===== config.mk =====
export PLATFORM = ihp-sg13g2
export DESIGN_NAME = ysyx_25070198_lsu
export DESIGN_NICKNAME = d
export VERILOG_FILES = /design/src/rtl/ysyx_25070198_pkg.sv /design/src/rtl/ysyx_25070198_load_fmt.sv /design/src/rtl/ysyx_25070198_lsu.sv
export SDC_FILE = /design/constraint.sdc
export NUM_CORES = 1
export LEC_CHECK = 0
export ABC_AREA = 1
export ABC_CLOCK_PERIOD_IN_PS = 2650
export BUFFER_PORTS_ARGS = -buffer_cell sg13g2_buf_2
export CAP_MARGIN = 10
export CORE_ASPECT_RATIO = 1.4
export CORE_MARGIN = 25
export CORE_UTILIZATION = 46
export CTS_CLUSTER_DIAMETER = 120
export CTS_CLUSTER_SIZE = 7
export DETAILED_ROUTE_END_ITERATION = 8
export PLACE_DENSITY = 0.89
export RECOVER_POWER = 100
export SKIP_CTS_REPAIR_TIMING = 1
export SLEW_MARGIN = 0
export SYNTH_ARGS = -nofsm -noshare
export SYNTH_HDL_FRONTEND = slang
export SYNTH_HIERARCHICAL = 1
export SYNTH_SLANG_ARGS = --single-unit

===== constraint.sdc =====
create_clock -name clk -period 2.65 [get_ports clk]
set_clock_uncertainty 0.1 [all_clocks]
set_input_delay 0.53 -clock clk [delete_from_list [all_inputs] [get_ports clk]]
set_output_delay 0.53 -clock clk [all_outputs]
set_load 0.02 [all_outputs]

===== src/rtl/ysyx_25070198_pkg.sv =====
// ysyx_25070198_pkg: shared LSU state encoding and timeout default
package ysyx_25070198_pkg;
  typedef enum logic [1:0] {IDLE, REQ, RESP, DONE} lsu_state_t;
  localparam int LSU_TIMEOUT_DEFAULT = 256;
endpackage


===== src/rtl/ysyx_25070198_load_fmt.sv =====
// ysyx_25070198_load_fmt: selects a zero-extended byte or the full word for loads
module ysyx_25070198_load_fmt (
  input  logic [31:0] word,
  input  logic [1:0]  sel,
  input  logic        is_lbu,
  output logic [31:0] rdata
);
  always_comb rdata = is_lbu ? {24'b0, word[{sel, 3'b000} +: 8]} : word;
endmodule


===== src/rtl/ysyx_25070198_lsu.sv =====
// ysyx_25070198_lsu: load/store unit bridging exu requests to a valid/ready memory port
module ysyx_25070198_lsu
  import ysyx_25070198_pkg::*;
#(
  parameter int TIMEOUT_CYCLES = LSU_TIMEOUT_DEFAULT
) (
  input  logic        clk,
  input  logic        rst,
  input  logic        ren,
  input  logic        wen,
  input  logic [29:0] addr,
  input  logic [3:0]  wmask,
  input  logic [31:0] wdata,
  input  logic        is_lbu,
  input  logic [1:0]  sel,
  output logic        data_valid,
  output logic [31:0] rdata,
  output logic        fault,
  output logic        busy,
  output logic        mem_reqValid,
  input  logic        mem_reqReady,
  output logic        mem_wen,
  output logic [31:0] mem_addr,
  output logic [3:0]  mem_wmask,
  output logic [31:0] mem_wdata,
  input  logic        mem_respValid,
  input  logic [31:0] mem_rdata,
  input  logic        mem_respErr
);
  localparam int CW = $clog2(TIMEOUT_CYCLES + 1);
  lsu_state_t state, state_n;
  logic          lbu_q;
  logic [1:0]    sel_q;
  logic [CW-1:0] cnt;
  logic [31:0]   fmt;
  logic          tmo;
  logic          finish;
  assign tmo          = cnt == CW'(TIMEOUT_CYCLES - 1);
  assign finish       = state == RESP && (mem_respValid || tmo);
  assign data_valid   = state == DONE;
  assign busy         = state != IDLE;
  assign mem_reqValid = state == REQ;
  ysyx_25070198_load_fmt u_fmt (
    .word   (mem_rdata),
    .sel    (sel_q),
    .is_lbu (lbu_q),
    .rdata  (fmt)
  );
  always_ff @(posedge clk or posedge rst)
    if (rst) state <= IDLE;
    else     state <= state_n;
  always_comb begin
    state_n = state;
    case (state)
      IDLE:    state_n = (ren || wen) ? REQ : IDLE;
      REQ:     state_n = mem_reqReady ? RESP : REQ;
      RESP:    state_n = finish ? DONE : RESP;
      DONE:    state_n = (ren || wen) ? DONE : IDLE;
      default: state_n = IDLE;
    endcase
  end
  // mem_wen doubles as the latched access kind; wen wins when both are requested
  always_ff @(posedge clk or posedge rst) begin
    if (rst) begin
      lbu_q     <= 1'b0;
      sel_q     <= 2'b0;
      mem_wen   <= 1'b0;
      mem_addr  <= 32'b0;
      mem_wmask <= 4'b0;
      mem_wdata <= 32'b0;
      cnt       <= '0;
      rdata     <= 32'b0;
      fault     <= 1'b0;
    end else begin
      if (state == IDLE && (ren || wen)) begin
        lbu_q     <= is_lbu;
        sel_q     <= sel;
        mem_wen   <= wen;
        mem_addr  <= {addr, 2'b00};
        mem_wmask <= wen ? wmask : 4'b0;
        mem_wdata <= wdata;
      end
      cnt <= (state == RESP) ? cnt + CW'(1) : '0;
      if (finish) begin
        fault <= mem_respValid ? mem_respErr : 1'b1;
        rdata <= (!mem_respValid || mem_respErr || mem_wen) ? 32'b0 : fmt;
      end
    end
  end
endmodule


# Yosys cells after proc, flatten, opt, wreduce, memory -nomap -nowiden
# Index checks and enable logic that the tools add are counted.
[totals]
register_bits = 114
input_bits = 108
[classes]
reduce_logical = 9
add_sub_neg = 1
shifts = 1
muxes = 10
eq_ne = 4
[op_table]
columns = ["op", "n"]
rows = [
  ["$mux 32", 2],
  ["$shiftx 32x6->8", 1],
  ["$add 9x1->9 const B", 1],
  ["$eq 9x8->1 const B", 1],
  ["$mux 9", 1],
  ["$pmux 2 s4", 1],
  ["$eq 2x2->1 const B", 2],
  ["$logic_or 1x1->1", 4],
  ["$mux 2", 2],
  ["$mux 4", 1],
  ["$mux 1", 3],
  ["$eq 2x1->1 const B", 1],
  ["$logic_and 1x1->1", 2],
  ["$logic_not 2->1", 1],
  ["$reduce_bool 2->1", 1],
  ["$logic_not 1->1", 1],
]

# Longest topological paths before layout
# Gate-level depths: netlist of the first run.
[depth]
depth_word = 5
ltp_mapped = 11

# Modules after synthesis
# Netlist of the first run, hierarchy kept.
[by_module_without_submodules]
columns = ["module", "cells_each", "area_each_um2", "n_inst"]
rows = [
  ["ysyx_25070198_lsu", 403, 8545.8, 1],
  ["ysyx_25070198_load_fmt", 114, 967.1, 1],
]

# Worst setup path after synthesis of the first run
# OpenSTA, ideal clock, no wires.
[synth_path]
kind = "input to register"
start = "input port wen"
end = "register mem_addr[31]"
n_path_buf = 2
arrival_time_ns = 1.309
setup_ns = 0.122
setup_slack_ns = 1.119
path_stages = 5
path_cell_list = "nor2_1 nor2_1 buf_1 buf_1 mux2_1"
[synth_via]
elab_chain_cells = 2
[synth_rtl]
columns = ["item", "line_no", "text"]
rows = [
  ["start, declared", "ysyx_25070198_lsu.sv:10", "input logic wen,"],
  ["$logic_or 1x1->1", "ysyx_25070198_lsu.sv:75", "if (state == IDLE && (ren || wen)) begin"],
  ["$logic_and 1x1->1", "ysyx_25070198_lsu.sv:75", ""],
  ["end signal, assigned", "ysyx_25070198_lsu.sv:79", "mem_addr <= {addr, 2'b00};"],
  ["end, declared", "ysyx_25070198_lsu.sv:23", "output logic [31:0] mem_addr,"],
]
# Every way passes these cells.
# A chain may end at the register's enable or synchronous reset.

# Final worst setup path of the first run
[layout_path]
start = "register cnt[0]"
end = "register rdata[20]"
[layout_via]
elab_chain_cells = 3
[layout_rtl]
columns = ["item", "line_no", "text"]
rows = [
  ["start, declared", "ysyx_25070198_lsu.sv:34", "logic [CW-1:0] cnt;"],
  ["start signal, assigned", "ysyx_25070198_lsu.sv:83", "cnt <= (state == RESP) ? cnt + CW'(1) : '0;"],
  ["$eq 9x8->1", "ysyx_25070198_lsu.sv:38", "assign tmo = cnt == CW'(TIMEOUT_CYCLES - 1);"],
  ["$logic_or 1x1->1", "ysyx_25070198_lsu.sv:39", "assign finish = state == RESP && (mem_respValid || tmo);"],
  ["$logic_and 1x1->1", "ysyx_25070198_lsu.sv:39", ""],
  ["end signal, assigned", "ysyx_25070198_lsu.sv:86", "rdata <= (!mem_respValid || mem_respErr || mem_wen) ? 32'b0 : fmt;"],
  ["end, declared", "ysyx_25070198_lsu.sv:17", "output logic [31:0] rdata,"],
]
# Every way passes these cells.

==> results of run 1 <==
## registers in the layout, indices dropped and copies added (netlist names)
register / cells
cnt: 9
mem_wdata: 32
mem_wmask: 4
lbu_q: 1
mem_addr: 30
rdata: 32
state: 2
sel_q: 2
fault: 1
mem_wen: 1
## logic make-up after synthesis
logic type,after synthesis
compound gates,11
buf+inv,59
flops,114
mux,65
other cells,1
simple gates,267
## metrics by stage
stage	cells	hold WS (ns)	total power (W)	cell area, sq um	setup slack [ns]
2_1_floorplan	518	0.1590	0.004870	9522	0.8131
3_3_place_gp	752	0.1678	0.005630	11520	0.8708
3_5_place_dp	755	0.1790	0.005697	11540	0.7210
4_1_cts	818	0.1878	0.008268	13120	0.8927
5_1_grt	818	0.1967	0.008400	12880	0.3805
6_report	818	0.1812	0.008077	12880	0.5906
## cell usage after synthesis (all sizes together)
cell type	number	area, sq um
nor2b	60	551.6
nand3	36	326.6
tielo	1	7.258
inv	28	152.4
dfrbpq	114	5585
o21ai	9	81.65
a21oi	2	18.14
nor2	28	203.2
mux2	65	1179
nand2	136	1002
nor3	7	70.76
buf	31	335.7
## worst min path at each step
| stage | cells past startpoint | from | end | slack [ns] |
|---|---|---|---|---|
| final | 2 | rdata[9]$_DFFE_PP0P_ | rdata[9]$_DFFE_PP0P_ | 0.18 |
| after global routing | 2 | rdata[14]$_DFFE_PP0P_ | rdata[14]$_DFFE_PP0P_ | 0.20 |
| after CTS | 2 | rdata[15]$_DFFE_PP0P_ | rdata[15]$_DFFE_PP0P_ | 0.19 |
| after detailed placement | 1 | cnt[0]$_DFF_PP0_ | cnt[0]$_DFF_PP0_ | 0.18 |
| after floorplan | 1 | cnt[0]$_DFF_PP0_ | cnt[0]$_DFF_PP0_ | 0.16 |
| after global placement | 1 | cnt[0]$_DFF_PP0_ | cnt[0]$_DFF_PP0_ | 0.17 |
## routing by layer
| metal | track usage (%) | part of all wire, % |
|---|---|---|
| Metal4 | 0.2370 | 2.6 |
| Metal3 | 13.42 | 44 |
| Metal5 | 0 | 0 |
| Metal2 | 21.91 | 53 |
## cell type report
cell class / instances / area, sq um / share of cell area (%)
multi-input combinational: 343 / 3411 / 26.48
clock inverter: 14 / 76.20 / 0.5916
clock buffer: 49 / 1504 / 11.68
sequential: 114 / 5585 / 43.35
tie: 2 / 14.52 / 0.1127
timing repair buffer: 268 / 2139 / 16.61
inverter: 28 / 152.4 / 1.183
## worst min-delay path, stage by stage (launching register included)
cell      delay [ns]
dfrbpq_1        0.17
nand2_1         0.04
nand2_1         0.04
## where the power goes
part | total (W) | internal (W) | switching (W)
combinational | 0.00200 | 0.000839 | 0.00116
clock | 0.00253 | 0.00180 | 0.000731
sequential | 0.00355 | 0.00329 | 0.000259
total | 0.00808 | 0.00593 | 0.00215
==> reports/metrics.yaml, run 1 <==
status: "finished with violations"
violations: "fanout limit"
place_hpwl_um: 19120
chipWidth_um: 171.5
vias_per_cell: 5.425
slew_headroom_pct: 84.88
die_h_um: 220.2
crit_slowest_cell: "dfrbpq_1"
syn2layout_area_growth_pct: 35.42
r2r-start: "cnt[0]$_DFF_PP0_"
die_area_sq_um: 37770
cap_violations: 0
antenna_found_initial: 0
start_kind: "flip-flop"
worst-path-max-fanout: 8
netlist_area_sq_um: 9513
r2r_end: "rdata[20]$_DFFE_PP0P_"
crit_path_end_kind: "flip-flop"
overflow: 0
first_iter_violations: 192
crit_end: "rdata[20]$_DFFE_PP0P_"
drv_slew: 0
coreArea_sq_um: 20120
drv_fanout: 1
avgSynthCellArea_sq_um: 18.40
mostFrequentLayoutCell: "buf_1"
tap_cells: 0
rrSetupSlack_ns: 0.59
synth_simple_gate_area_share_pct: 22.64
grt_usage_pct: 8.680
clk_path_buf_depth: 3
wl_per_cell_um: 30.02
clk_latency_ns: 0.36
yosys.area_share.xor_xnor_pct: 0
cts_buffers: 49
cts_num_sinks: 114
setup_viol: 0
max_freq_ghz: 0.4856
worstSetupPathType: "flip-flop to flip-flop"
layout_common_cells: "buf_1, nand2_1, dfrbpq_1"
hold_violations: 0
gp_congestion: 0.6238
final_layout_size_suffix_gt1_share_pct: 19.32
worstMarginPinSlew_ns: 0.3792
nFillCells: 1036
portBuffers: 210
ir_drop_v: 0.006840
worst_ep_required_time_ns: 2.79
cp_top_family: "simple AND/OR/NAND/NOR gates"
postLayoutCoreUtil_pct: 64.03
worst_path_largest_cell_delay_ns: 0.20
num_rows: 44
path_cells: "nand2_1 > nor3_1 > nand3_1 > nor2b_1 > nand3_1 > nand2_1 > nand2_1 > buf_1 > buf_1 > buf_1 > nand2_1 > nand2_1"
cp.depth: 12
p_leak_nw: 543.9
vias: 4438
h-tree-depth: 5
ys_types: 19
tns_ns: 0
drtAntennaViolNets: 0
period_minus_slack_ns: 2.059
antenna_cells: 0
power_density_nw_per_um2: 627.0
reg2reg_depth: 12
grt_pass1_wl_um: 35670
drc: 0
synth_comb_area_leader: "simple AND/OR/NAND/NOR gates"
cts.clk_slew.worst_paths_ns: 0.03
wl_metal3_um: 10880
wl_metal2_um: 13040
hold_class: "flip-flop to flip-flop"
grt_max_degree: 17
synthMuxAreaShare_pct: 12.40
nets: 914
yosysWarnings: 4
worst-path-buf-inv: 3
ios: 213
fin_crit_sh_pct: 77.71
syn_inst: 517
cp.arrival_ns: 2.20
firstDrtPassIters: 4
totalWireLength_um: 24560
wl_metal4_um: 636
synth_compound_area_share_pct: 1.049
root_buffer: "buf_8"
ys_seq_elements: 114
grt_pass1_vias: 4546
rsz0062_at_grt: "false"
cts_tree: "built"
critPathLaunch: "cnt[0]$_DFF_PP0_"
yosysSeqAreaShare_pct: 58.71
floorplan.initialDensity_pct: 47.29
path_common_cell: "nand2_1"
Note: power is estimated with default switching activity, not from simulation.
==> run 2: changes to the inputs <==
- ABC_AREA: 1 -> 0
- ABC_CLOCK_PERIOD_IN_PS: 2650 -> 2100
- CORE_UTILIZATION: 46 -> 50
- PLACE_DENSITY: 0.89 -> 0.92
- clock period: 2.65 -> 2.1 ns (I/O delays scaled with it)
==> reports/metrics.yaml, run 2 <==
r2r-start: "cnt[0]$_DFF_PP0_"
rsz0062_at_grt: "false"
gp_congestion: 0.5978
holdPathEnd: "mem_wdata[7]$_DFFE_PP0P_"
syn_inst: 444
drv_slew: 0
grt_pass1_vias: 4613
reg2reg_depth: 5
start_kind: "flip-flop"
cts_buffers: 49
cts_num_sinks: 114
synth_area_leaders: "dfrbpq_1, mux2_1, nand4_1, o21ai_1, nor2b_1"
ys_seq_elements: 114
die_area_sq_um: 34960
setup_viol: 0
hold_class: "input port to flip-flop"
portBuffers: 210
fin_crit_sh_pct: 82.18
cts_tree: "built"
h-tree-depth: 5
overflow: 0
worstSetupPathType: "flip-flop to flip-flop"
drv_fanout: 1
root_buffer: "buf_8"
grt_max_degree: 17
grt_pass1_wl_um: 36030
cp.arrival_ns: 1.86
p_leak_nw: 444.6
status: "finished with violations"
place_hpwl_um: 20360
netlist_area_sq_um: 9312
die_h_um: 211.5
dp_slack_ns: 0.3268
ys.flop_type: "dfrbpq_1"
max_freq_ghz: 0.5794
avgSynthCellArea_sq_um: 20.97
crit_path_end_kind: "flip-flop"
clk_path_buf_depth: 3
floorplan.initialDensity_pct: 51.13
tns_ns: 0
grt_usage_pct: 9.453
whs_path_depth: 2
yosysWarnings: 4
yosysSeqAreaShare_pct: 59.98
firstDrtPassIters: 4
drtAntennaViolNets: 0
highest_layer: "Metal4"
slew_headroom_pct: 84.45
layout_common_cells: "buf_1, dfrbpq_1, buf_2"
ys_types: 29
wl_metal3_um: 11220
hold_violations: 0
cts.clk_slew.worst_paths_ns: 0.03
worstMarginPinSlew_ns: 0.3899
syn2layout_area_growth_pct: 37.16
nFillCells: 825
coreArea_sq_um: 18210
rrSetupSlack_ns: 0.37
vias: 4596
cap_violations: 0
vias_per_cell: 6.136
drc: 0
synth.most_common_cell: "dfrbpq_1"
clk_latency_ns: 0.37
first_iter_violations: 321
synth_commonest_cells: "dfrbpq_1, mux2_1, nand2_1, nand4_1, o21ai_1"
totalWireLength_um: 24820
tap_cells: 0
finalWorstSetupSlack_ns: 0.3741
worst_ep_required_time_ns: 2.24
mostFrequentLayoutCell: "buf_1"
yosysTopAreaCell: "dfrbpq_1"
chipWidth_um: 165.3
num_rows: 42
reg_top3: "mem_wdata (32), rdata (32), mem_addr (30)"
nets: 845
final_layout_size_suffix_gt1_share_pct: 21.50
wl_metal2_um: 12430
power_density_nw_per_um2: 824.2
wl_per_cell_um: 33.14
yosysTopAreaCellShare_pct: 59.98
period_minus_slack_ns: 1.726
r2r_end: "rdata[27]$_DFFE_PP0P_"
ir_drop_v: 0.007707
ios: 213
worst-path-max-fanout: 8
antenna_found_initial: 0
antenna_cells: 0
min_from: "wdata[7]"
violations: "fanout limit"
wl_metal4_um: 1175
run 2: changes by cell type after synthesis, sizes merged, moves of 5 or more:
| cell | change |
|---|---|
| a221oi | +8 |
| nand2 | -101 |
| buf | +5 |
| nor2b | -27 |
| mux2 | +5 |
| nor2 | -10 |
| a21o | +5 |
| nor3 | -6 |
| a21oi | +8 |
| nand3 | -29 |
| o21ai | +26 |
| inv | -22 |
| and2 | +12 |
| nand4 | +35 |
run 2: cell families after synthesis:
family / synth area share (%)
compound gates: 6.313
xor+xnor: 0.6235
buf+inv: 3.995
flops: 59.98
mux: 13.68
other cells: 0.07794
simple gates: 15.34
run 2: layer usage:
layer / track usage, % / vias to the layer above
Metal3: 14.59 / 173
Metal1: - / 2265
Metal4: 0.5847 / 0
Metal2: 23.54 / 2158
Metal5: 0 / -
run 2: metrics by stage:
stage	area (sq um)	power, W	hold WS [ns]	util [%]	cells
finish	12770	0.01053	0.1494	70.12	749
global route	12770	0.01095	0.1065	70.12	749
CTS	12990	0.01078	0.1303	71.31	749
detailed placement	11410	0.007610	0.1867	62.63	686
global placement	11410	0.007466	0.1817	62.63	686
floorplan	9321	0.006319	0.1911	-	445
run 2: worst max-delay path by stage:
stage | to | depth (start not counted) | from | slack (ns)
floorplan | cnt[0]$_DFF_PP0_ | 1 | rst | 0.37
global route | rdata[27]$_DFFE_PP0P_ | 5 | cnt[0]$_DFF_PP0_ | 0.26
detailed placement | mem_wdata[29]$_DFFE_PP0P_ | 7 | wen | 0.33
CTS | rdata[27]$_DFFE_PP0P_ | 5 | cnt[0]$_DFF_PP0_ | 0.47
finish | rdata[27]$_DFFE_PP0P_ | 5 | cnt[0]$_DFF_PP0_ | 0.37
global placement | mem_wdata[18]$_DFFE_PP0P_ | 7 | wen | 0.41
run 2: worst max-delay path, stage by stage, from the launching register on:
cell and delay, ns:
dfrbpq_1 0.23, nand4_1 0.29, nor4_2 0.42, buf_1 0.25
buf_1 0.21, o21ai_1 0.11
run 2: power by group:
part	total [W]	internal [W]	switching [W]
clock network	0.00315	0.00227	0.000874
registers	0.00472	0.00433	0.000398
logic	0.00266	0.00106	0.00160
total	0.0105	0.00766	0.00287
run 2: layout make-up:
class / instances / area (sq um) / area share (%)
Clock buffer: 49 / 1504 / 11.78
Clock inverter: 14 / 76.20 / 0.5967
Inverter: 6 / 32.66 / 0.2557
Multi-Input combinational cell: 287 / 3348 / 26.21
Sequential cell: 114 / 5585 / 43.73
Tie cell: 2 / 14.52 / 0.1137
Timing Repair Buffer: 277 / 2212 / 17.32
